<file path="config.mk">
export PLATFORM = ihp-sg13g2
export DESIGN_NAME = stream_output_fifo
export DESIGN_NICKNAME = d
export VERILOG_FILES = /design/src/rtl/stream_output_fifo.sv
export SDC_FILE = /design/constraint.sdc
export NUM_CORES = 1
export LEC_CHECK = 0
export BUFFER_PORTS_ARGS = -buffer_cell sg13g2_buf_4
export CAP_MARGIN = 15
export CORE_ASPECT_RATIO = 1.2
export CORE_MARGIN = 18
export CORE_UTILIZATION = 55
export DETAILED_ROUTE_END_ITERATION = 12
export GPL_TIMING_DRIVEN = 0
export PLACE_DENSITY = 0.85
export SLEW_MARGIN = 20
export SYNTH_ARGS = -nofsm -noshare
export SYNTH_HDL_FRONTEND = slang
export SYNTH_SLANG_ARGS = --single-unit
</file>
<file path="constraint.sdc">
create_clock -name clk -period 2.6 [get_ports clk]
set_input_delay 0.13 -clock clk [delete_from_list [all_inputs] [get_ports clk]]
set_output_delay 0.13 -clock clk [all_outputs]
set_load 0.01 [all_outputs]
</file>
<file path="src/rtl/stream_output_fifo.sv">
// stream_output_fifo: val/rdy circular-buffer FIFO between the adder output stream and the
// output crossbar. It holds up to DEPTH words, reports its occupancy on count, and supports
// a synchronous flush. The storage array is deliberately not reset.
//
// Optional feature: define STREAM_OUTPUT_FIFO_BYPASS_EN to enable a zero-latency
// pass-through. When enabled and the FIFO is empty, a word is handed straight to send_*
// if the downstream side is ready. That mode creates a combinational path
// recv_val/recv_msg -> send_val/send_msg.
module stream_output_fifo #(
    parameter int unsigned BIT_WIDTH = 32,
    parameter int unsigned DEPTH     = 4,
    parameter int unsigned CNT_WIDTH = $clog2(DEPTH) + 1
) (
    input  logic                 clk,
    input  logic                 reset,
    input  logic [BIT_WIDTH-1:0] recv_msg,
    input  logic                 recv_val,
    output logic                 recv_rdy,
    output logic [BIT_WIDTH-1:0] send_msg,
    output logic                 send_val,
    input  logic                 send_rdy,
    input  logic                 flush,
    output logic [CNT_WIDTH-1:0] count
);

    localparam int unsigned PTR_WIDTH = $clog2(DEPTH);
    localparam logic [CNT_WIDTH-1:0] FULL_CNT = CNT_WIDTH'(DEPTH);

    logic [BIT_WIDTH-1:0] mem [DEPTH];
    logic [PTR_WIDTH-1:0] wr_ptr_q, wr_ptr_d;
    logic [PTR_WIDTH-1:0] rd_ptr_q, rd_ptr_d;
    logic [CNT_WIDTH-1:0] count_q, count_d;
    logic                 full, empty;
    logic                 bypass;
    logic                 enq, deq;

    assign full  = (count_q == FULL_CNT);
    assign empty = (count_q == '0);

`ifdef STREAM_OUTPUT_FIFO_BYPASS_EN
    // Empty FIFO with a ready consumer: pass the word straight through, never stored.
    assign bypass = reset && !flush && empty && recv_val && send_rdy;
`else
    assign bypass = 1'b0;
`endif

    // Handshake outputs; rdy never looks at its own side's val.
    always_comb begin
        recv_rdy = reset && !flush && !full;
        send_val = bypass || (reset && !flush && !empty);
        if (bypass) begin
            send_msg = recv_msg;
        end else if (reset && !empty) begin
            send_msg = mem[rd_ptr_q];
        end else begin
            send_msg = '0;
        end
        count = count_q;
    end

    // Bypassed words are consumed on both sides without touching the buffer.
    assign enq = recv_val && recv_rdy && !bypass;
    assign deq = send_val && send_rdy && !bypass;

    // Next-state pointers and occupancy; pointers wrap by truncation (DEPTH is a power of two).
    always_comb begin
        wr_ptr_d = wr_ptr_q;
        rd_ptr_d = rd_ptr_q;
        count_d  = count_q;
        if (enq) begin
            wr_ptr_d = wr_ptr_q + PTR_WIDTH'(1);
        end
        if (deq) begin
            rd_ptr_d = rd_ptr_q + PTR_WIDTH'(1);
        end
        unique case ({enq, deq})
            2'b10:   count_d = count_q + CNT_WIDTH'(1);
            2'b01:   count_d = count_q - CNT_WIDTH'(1);
            default: count_d = count_q;
        endcase
    end

    // State register: synchronous active-low reset, then flush, then normal update.
    always_ff @(posedge clk) begin
        if (!reset) begin
            wr_ptr_q <= '0;
            rd_ptr_q <= '0;
            count_q  <= '0;
        end else if (flush) begin
            wr_ptr_q <= '0;
            rd_ptr_q <= '0;
            count_q  <= '0;
        end else begin
            wr_ptr_q <= wr_ptr_d;
            rd_ptr_q <= rd_ptr_d;
            count_q  <= count_d;
        end
    end

    // Storage write; enq is already low during reset and flush.
    always_ff @(posedge clk) begin
        if (enq) begin
            mem[wr_ptr_q] <= recv_msg;
        end
    end

endmodule

</file>
==> results.yml, run 1 <==
logic_synthesis:
  synth_area_mm2: 0.0116
  synth-main-ff-cell: "dfrbpq_1"
  synth_cell_types: 27
  synth.avg_cell_area_um2: 28.3
  syn_inst: 412
  synth_warnings: 1
  ys_seq_area_share_pct: 57.7
  ys_ff_latch: 137
detailed_routing:
  wl_per_cell_um: 28.4
  drt-metal2-wl_mm: 12.3
  drt_iter0_drc: 199
  post-route-drc-count: 0
  avgViaCountPerCell: 5.48
  drtPass1Iterations: 4
  metal3_wirelength_mm: 8.17
  vias: 4026
  drtAntennaViolNets: 0
  dr_wl_metal4_um: 409
  finalWirelength_mm: 20.9
worst_setup_path:
  crit_required_ns: 2.47
  critPathSlowestCell: "buf_1"
  rrSetupSlack_ns: 1.01
  cpPeakStageDelay_ns: 0.38
  r2r_start: "count[1]"
  rr_endpoint: "mem[0][11]"
  endpoint: "send_msg[20]"
  path_cells: "buf_1, buf_2, buf_1, mux4_1, nor2b_1, buf_4"
  crit_top_cell: "buf_1"
  worstPathArrival_ns: 1.81
  worstSetupEndpointType: "output pin"
  crit_fanout: 8
  r2r_cells: 8
  path_class: "reg2out"
  start_kind: "flop"
hold_path:
  holdCritPathClass: "in2reg"
  min_from: "flush"
final_layout:
  fill_cells: 709
  n_antenna_cell: 0
  layout_common_cells: "dfrbpq_1, tiehi, mux2_1, buf_4, buf_8"
  drive_above_1_share_pct: 20.0
  areaGrowthSynthToFinish_pct: 36.9
  fin_nets: 765
job:
  maxCapViolCount: 0
floorplan:
  num_rows: 41
  dieArea_mm2: 0.0330
  coreArea_mm2: 0.0205
  ioPinCount: 74
  fp.dieH_um: 195
  taps: 0
  die_w_um: 169
  start_util_pct: 56.7
place:
  placement.io_buffers: 72
  gp_congestion: 0.480
  dp_slack_ns: 0.930
  place_hpwl_mm: 14.7
pwr:
  finalPower_uw: 6370
  power_density_mw_per_mm2: 400
  leakage_uw: 0.448
  ir_drop_mv: 5.22
timing:
  fanout_violations: 1
  slew_headroom_pct: 82.3
  setup_slack_ns: 0.663
  finalClockSkew_ns: 0.00869
  period_needed_ns: 1.94
  rsz0062_at_grt: "false"
  max_freq_mhz: 516
  period_share_pct: 74.5
  setup_viol: 0
  fin_setup_tns_ns: 0
  hold_violations: 0
  worst_pin_slew_ns: 0.444
  drv_slew: 0
cts:
  cts_sinks: 137
  clk_latency_ns: 0.37
  clockRootBuffer: "buf_8"
  htree_levels: 5
  cts_tree: "built"
  cts_made_buffers: 49
  postCtsSetupBuffers: 0
  clock_path_buffers: 3
  clk_pin_slew_ns: 0.02
outcome:
  status: "complete, but fails checks"
  violations: "fanout limit"
grt:
  grt_usage_pct: 8.89
  grt_start_max_net_pins: 17
  grt_pass1_vias: 4569
  grt_pass1_wl_mm: 32.7
  antenna_found_initial: 0
  grt-ovfl-total: 0
metal layers:
metal   up-vias  part of all wire, %  track usage [%]
Metal1     2154                    -                -
Metal2     1819                   59             24.1
Metal3       53                   39             12.5
Metal4        0                  2.0            0.312
Metal5        -                    0                0
synthesized netlist by cell type (all sizes together), types with 3 or more instances:
cell type  instances  area [um^2]
dfrbpq           137         6710
mux2             129         2340
buf               35          621
nor2b             35          318
mux4              32         1220
nand3              6         54.4
nor2               5         39.9
a21oi              4         36.3
nand2              4         29.0
o21ai              4         36.3
inv                3         16.3
nand2b             3         32.7
kinds of logic (layout without fill, tap and decap cells):
logic type | Yosys count | after routing | synth area share [%]
muxes | 161 | 161 | 30.6
DFF | 137 | 137 | 57.7
and+or+nand+nor | 61 | 61 | 4.88
buffers and inverters | 38 | 225 | 5.47
AOI/OAI and AO/OA | 12 | 12 | 1.09
xor gates and xnor gates | 2 | 2 | 0.249
other | 1 | 137 | 0.0624
worst min path at each step:
stage,to,slack [ns],cells past startpoint
6_report,wr_ptr_q[1],0.05,4
5_1_grt,wr_ptr_q[1],0.03,4
4_1_cts,wr_ptr_q[0],0.02,3
3_5_place_dp,mem[2][13],0.31,1
3_3_place_gp,mem[2][1],0.31,1
2_1_floorplan,mem[0][0],0.26,1
metrics by stage:
stage               area (um^2)  hold slack [ns]  instances  util, %
floorplan                 12600            0.259        548        -
global placement          13700            0.308        620     66.6
detailed placement        13800            0.309        644     67.4
CTS                       15900           0.0214        735     77.6
global route              15900           0.0346        735     77.6
finish                    15900           0.0478        735     77.6
worst max-delay path, delay by kind of cell (launching register included):
kind          cells  cell delay, ns
buf+inv           4            0.85
simple gates      1            0.14
mux               1            0.28
flops             1            0.17
report_power, final:
| part | switching, uW | internal (uW) |
|---|---|---|
| combinational | 139 | 337 |
| clock | 768 | 1830 |
| sequential | 95.7 | 3200 |
sequential cells by signal, summed over array words and instances (netlist names), named ones only:
| register | count |
|---|---|
| mem | 128 |
| count | 3 |
| wr_ptr_q | 2 |
| rd_ptr_q | 2 |
repair_timing:
action                    4_1_cts  5_1_grt
hold buffers                   33        0
resized for setup               0        0
hold endpoints to repair      130        0
layout make-up:
cell class / count / area (um^2) / share of cell area (%)
Timing Repair Buffer: 129 / 1760 / 11.0
Sequential cell: 137 / 6710 / 42.1
Inverter: 3 / 16.3 / 0.102
Multi-Input combinational cell: 236 / 4280 / 26.9
Buffer: 35 / 621 / 3.89
Tie cell: 137 / 994 / 6.24
Clock inverter: 9 / 49.0 / 0.307
Clock buffer: 49 / 1500 / 9.44
(Power assumes the default switching activity.)
==> run 2: changes to the inputs <==
Clock period 2.6 ns to 1.93 ns, I/O delays scaled along.
==> run 2 against run 1 <==
Compared with the run above:
- the flow still finishes with violations (fanout limit)
- register-to-register slack got worse by 0.66 ns
- largest cell class unchanged
- clock power increased by 35%
- hold slack worse by 0.022 ns
- first-iteration DRC count increased by 5.0%
==> results.yml, run 2 (same netlist as run 1, synthesis figures left out) <==
outcome:
  status: "complete, but fails checks"
  violations: "fanout limit"
timing:
  period_share_pct: 90.9
  max_freq_mhz: 570
  worst_pin_slew_ns: 0.295
  rsz0062_at_grt: "false"
  drv_slew: 0
  slew_headroom_pct: 88.3
  hold_violations: 0
  fin_setup_tns_ns: 0
  period_needed_ns: 1.75
  fanout_violations: 1
  setup_viol: 0
  finalClockSkew_ns: 0.00909
  setup_slack_ns: 0.176
floorplan:
  ioPinCount: 74
  start_util_pct: 56.7
  taps: 0
  num_rows: 41
  coreArea_mm2: 0.0205
  die_w_um: 169
  fp.dieH_um: 195
  dieArea_mm2: 0.0330
worst_setup_path:
  start_kind: "flop"
  crit_start: "count[2]"
  crit_fanout: 8
  path_class: "reg2out"
  r2r_start: "count[1]"
  worstSetupEndpointType: "output pin"
  rrSetupSlack_ns: 0.35
  crit_required_ns: 1.83
  rr_endpoint: "mem[0][11]"
  worstPathArrival_ns: 1.66
  r2r_cells: 8
final_layout:
  fin_nets: 767
  layout_common_cells: "dfrbpq_1, tiehi, mux2_1, buf_4, buf_8"
  final-seq-area_mm2: 0.00671
  largest_reg_flops: 128
  drive_above_1_share_pct: 20.5
  fin_util_pct: 77.8
  fill_cells: 704
  n_antenna_cell: 0
  regMostFlops: "mem"
  areaGrowthSynthToFinish_pct: 37.3
  multi_input_area_mm2: 0.00428
hold_path:
  hold-path-endpoint: "wr_ptr_q[0]"
  min_from: "flush"
  holdCritPathClass: "in2reg"
  hold_path_depth: 4
grt:
  grt-busiest-layer: "Metal2"
  grt_pass1_wl_mm: 32.8
  antenna_found_initial: 0
  grt-ovfl-total: 0
  use_metal3_pct: 12.5
  metal2_usage_pct: 24.1
  grt_start_max_net_pins: 17
  use_metal4_pct: 0.312
  grt_usage_pct: 8.90
  grt_pass1_vias: 4576
cts:
  cts_tree: "built"
  cts_made_buffers: 49
  clock_path_buffers: 3
  clk_latency_ns: 0.37
  cts_sinks: 137
  clockRootBuffer: "buf_8"
  clk_pin_slew_ns: 0.02
  htree_levels: 5
detailed_routing:
  drt_iter0_drc: 209
  wl_per_cell_um: 28.3
  drtAntennaViolNets: 0
  post-route-drc-count: 0
  finalWirelength_mm: 20.9
  vias: 4059
  drtPass1Iterations: 4
  avgViaCountPerCell: 5.51
place:
  place_hpwl_mm: 14.7
  gp_congestion: 0.480
  dp_slack_ns: 0.293
  placement.io_buffers: 72
pwr:
  ir_drop_mv: 7.03
  power_density_mw_per_mm2: 537
  leakage_uw: 0.447
  finalPower_uw: 8580
job:
  maxCapViolCount: 0
[run 2: cell types whose count changed in the layout (fill, tap and decap cells not counted)]
cell,change
dlygate4sd3_1,+2
buf_2,+4
buf_1,-4
[run 2: worst max-delay path, stage by stage, from the launching register on]
cell,delay [ns]
dfrbpq_1,0.18
buf_2,0.13
or3_1,0.11
buf_1,0.10
nand2_1,0.18
buf_1,0.15
buf_1,0.18
nor2b_1,0.13
buf_4,0.13
[run 2: timing repair]
item                       in CTS  in global routing
hold endpoints to repair      130                  0
resized for setup               1                  3
setup endpoints to repair       1                 16
setup buffers                   0                  0
hold buffers                   35                  0
[run 2: through the flow]
| stage | hold slack [ns] | cell area, um^2 | std cells |
|---|---|---|---|
| global placement | 0.301 | 13700 | 620 |
| floorplan | 0.226 | 12600 | 548 |
| CTS | 0.00309 | 16000 | 737 |
| detailed placement | 0.303 | 13800 | 644 |
| global route | 0.0104 | 16000 | 737 |
| finish | 0.0260 | 16000 | 737 |
[run 2: cell type report]
class	count	share of cell area (%)
flip-flops and latches	137	42.0
multi-input cells	236	26.8
repair buffers	131	11.3
clock buffers	49	9.41
tie cells	137	6.22
plain buffers	35	3.88
clock inverters	9	0.307
inverters	3	0.102
[run 2: how the worst max path moves through the flow]
stage / end / slack [ns] / depth (start not counted)
floorplan: mem[0][0] / 0.74 / 7
global placement: send_msg[21] / 0.64 / 7
detailed placement: mem[1][22] / 0.29 / 10
CTS: send_msg[8] / 0.002 / 6
global route: send_msg[20] / 0.03 / 8
finish: send_msg[20] / 0.18 / 8
[run 2: routing by layer]
metal,vias up,wire length [um]
Metal1,2152,-
Metal2,1833,12100
Metal3,74,8180
Metal4,0,555
Metal5,-,0
[run 2: where the power goes]
part	internal, uW	switching [uW]	total, uW
logic	456	188	643
clock network	2470	1030	3500
registers	4310	128	4440
==> run 3: changes to the inputs <==
Settings changed: REMOVE_ABC_BUFFERS set to 1, SLEW_MARGIN 20 to not set.
==> run 3 against run 2 <==
Compared with the run above:
- the flow still finishes with violations (fanout limit)
- cell count shrank 2.4%
- critical path depth down 3
- hold slack improved by 0.0050 ns
- critical path type unchanged
- largest power group unchanged
==> results.yml, run 3 (same netlist as run 1, synthesis figures left out) <==
outcome:
  status: "complete, but fails checks"
  violations: "fanout limit"
cts:
  clk_pin_slew_ns: 0.02
  cts_tree: "built"
  cts_made_buffers: 49
  htree_levels: 5
  clock_path_buffers: 3
  clockRootBuffer: "buf_8"
  cts_sinks: 137
  clk_latency_ns: 0.37
timing:
  finalClockSkew_ns: 0.00504
  max_freq_mhz: 555
  drv_slew: 0
  fanout_violations: 1
  rsz0062_at_grt: "false"
  worst_pin_slew_ns: 0.443
  slew_headroom_pct: 82.3
  fin_setup_tns_ns: 0
  period_needed_ns: 1.80
  setup_viol: 0
  period_share_pct: 93.4
  hold_violations: 0
grt:
  antenna_found_initial: 0
  grt_usage_pct: 8.71
  grt_pass1_vias: 4550
  grt_pass1_wl_mm: 32.3
  grt-ovfl-total: 0
  grt_start_max_net_pins: 17
final_layout:
  n_antenna_cell: 0
  fin_nets: 749
  fill_cells: 749
  regMostFlops: "mem"
  layout_common_cells: "dfrbpq_1, tiehi, mux2_1, buf_4, buf_1"
  largest_reg_flops: 128
  drive_above_1_share_pct: 17.5
  areaGrowthSynthToFinish_pct: 33.0
detailed_routing:
  drt_iter0_drc: 154
  drt-metal2-wl_mm: 11.9
  metal3_wirelength_mm: 8.55
  drtPass1Iterations: 4
  drtAntennaViolNets: 0
  post-route-drc-count: 0
  finalWirelength_mm: 20.7
  avgViaCountPerCell: 5.61
  vias: 4030
  wl_per_cell_um: 28.8
  dr_wl_metal4_um: 253
worst_setup_path:
  path_cells: "buf_1, buf_1, mux4_1, nor2b_1, buf_4"
  path_class: "reg2out"
  path_buf_inv: 3
  start_kind: "flop"
  worstPathArrival_ns: 1.71
  worstSetupEndpointType: "output pin"
  crit_required_ns: 1.83
  cpPeakStageDelay_ns: 0.40
  crit_top_cell: "buf_1"
  critPathTopFamily: "buffers and inverters"
  crit_fanout: 8
  critPathSlowestCell: "buf_1"
floorplan:
  ioPinCount: 74
  start_util_pct: 56.7
  dieArea_mm2: 0.0330
  coreArea_mm2: 0.0205
  num_rows: 41
  fp.dieH_um: 195
  die_w_um: 169
  taps: 0
place:
  gp_congestion: 0.520
  place_hpwl_mm: 14.7
  placement.io_buffers: 73
job:
  maxCapViolCount: 0
pwr:
  leakage_uw: 0.464
  power_density_mw_per_mm2: 553
  ir_drop_mv: 5.09
  finalPower_uw: 8560
hold_path:
  holdCritPathClass: "in2reg"
run 3: cell count changes in the layout (fill, tap and decap cells not counted):
cell and change:
buf_1 +8, buf_16 -6, buf_8 -5, dlygate4sd3_1 -1
buf_4 -5, buf_2 -9
run 3: power breakdown:
group          switching (uW)  internal (uW)
clock network            1020           2470
registers                 128           4310
logic                     187            439
total                    1340           7220
run 3: per-layer routing:
metal / vias up / track usage [%] / share of wire [%]
Metal1: 2121 / - / -
Metal2: 1855 / 22.7 / 58
Metal3: 52 / 13.1 / 41
Metal4: 2 / 0.0678 / 1.2
Metal5: - / 0 / 0
run 3: layout make-up:
type | count | area, um^2 | share of cell area (%)
tie | 137 | 994 | 6.43
timing repair buffer | 148 | 1920 | 12.4
clock inverter | 9 | 49.0 | 0.317
sequential | 137 | 6710 | 43.4
multi-input combinational | 236 | 4280 | 27.7
inverter | 3 | 16.3 | 0.106
clock buffer | 49 | 1500 | 9.72
run 3: tightest hold or removal path, delay by kind of cell:
kind	cells	cell delay, ns
buffers and inverters	1	0.07
xor gates and xnor gates	1	0.11
and+or+nand+nor	2	0.09
run 3: worst paths after layout:
kind / start / to / slack, ns / depth (start not counted)
setup / recovery: flop / send_msg[5] / 0.13 / 5
hold / removal: send_rdy / rd_ptr_q[0] / 0.03 / 4
setup reg to reg: count[2] / mem[1][16] / 0.27 / 6
hold reg to reg: mem[2][20] / mem[2][20] / 0.31 / 1
run 3: stage by stage:
step                setup WS, ns  cell area [um^2]  util, %  cells  hold WS, ns
floorplan                 -0.417             12000        -    513        0.181
finish                     0.127             15500     75.4    719       0.0310
global placement           -1.44             13100     63.6    586        0.302
detailed placement         0.269             13400     65.1    627        0.276
global route             0.00304             15500     75.4    719       0.0171
CTS                       0.0532             15500     75.4    719       0.0206
run 3: what timing repair did:
item	in CTS	in global routing
endpoints found under the hold margin	130	0
resized for setup	0	2
endpoints found under the setup margin	0	3
hold buffers	34	0
setup buffers	0	0
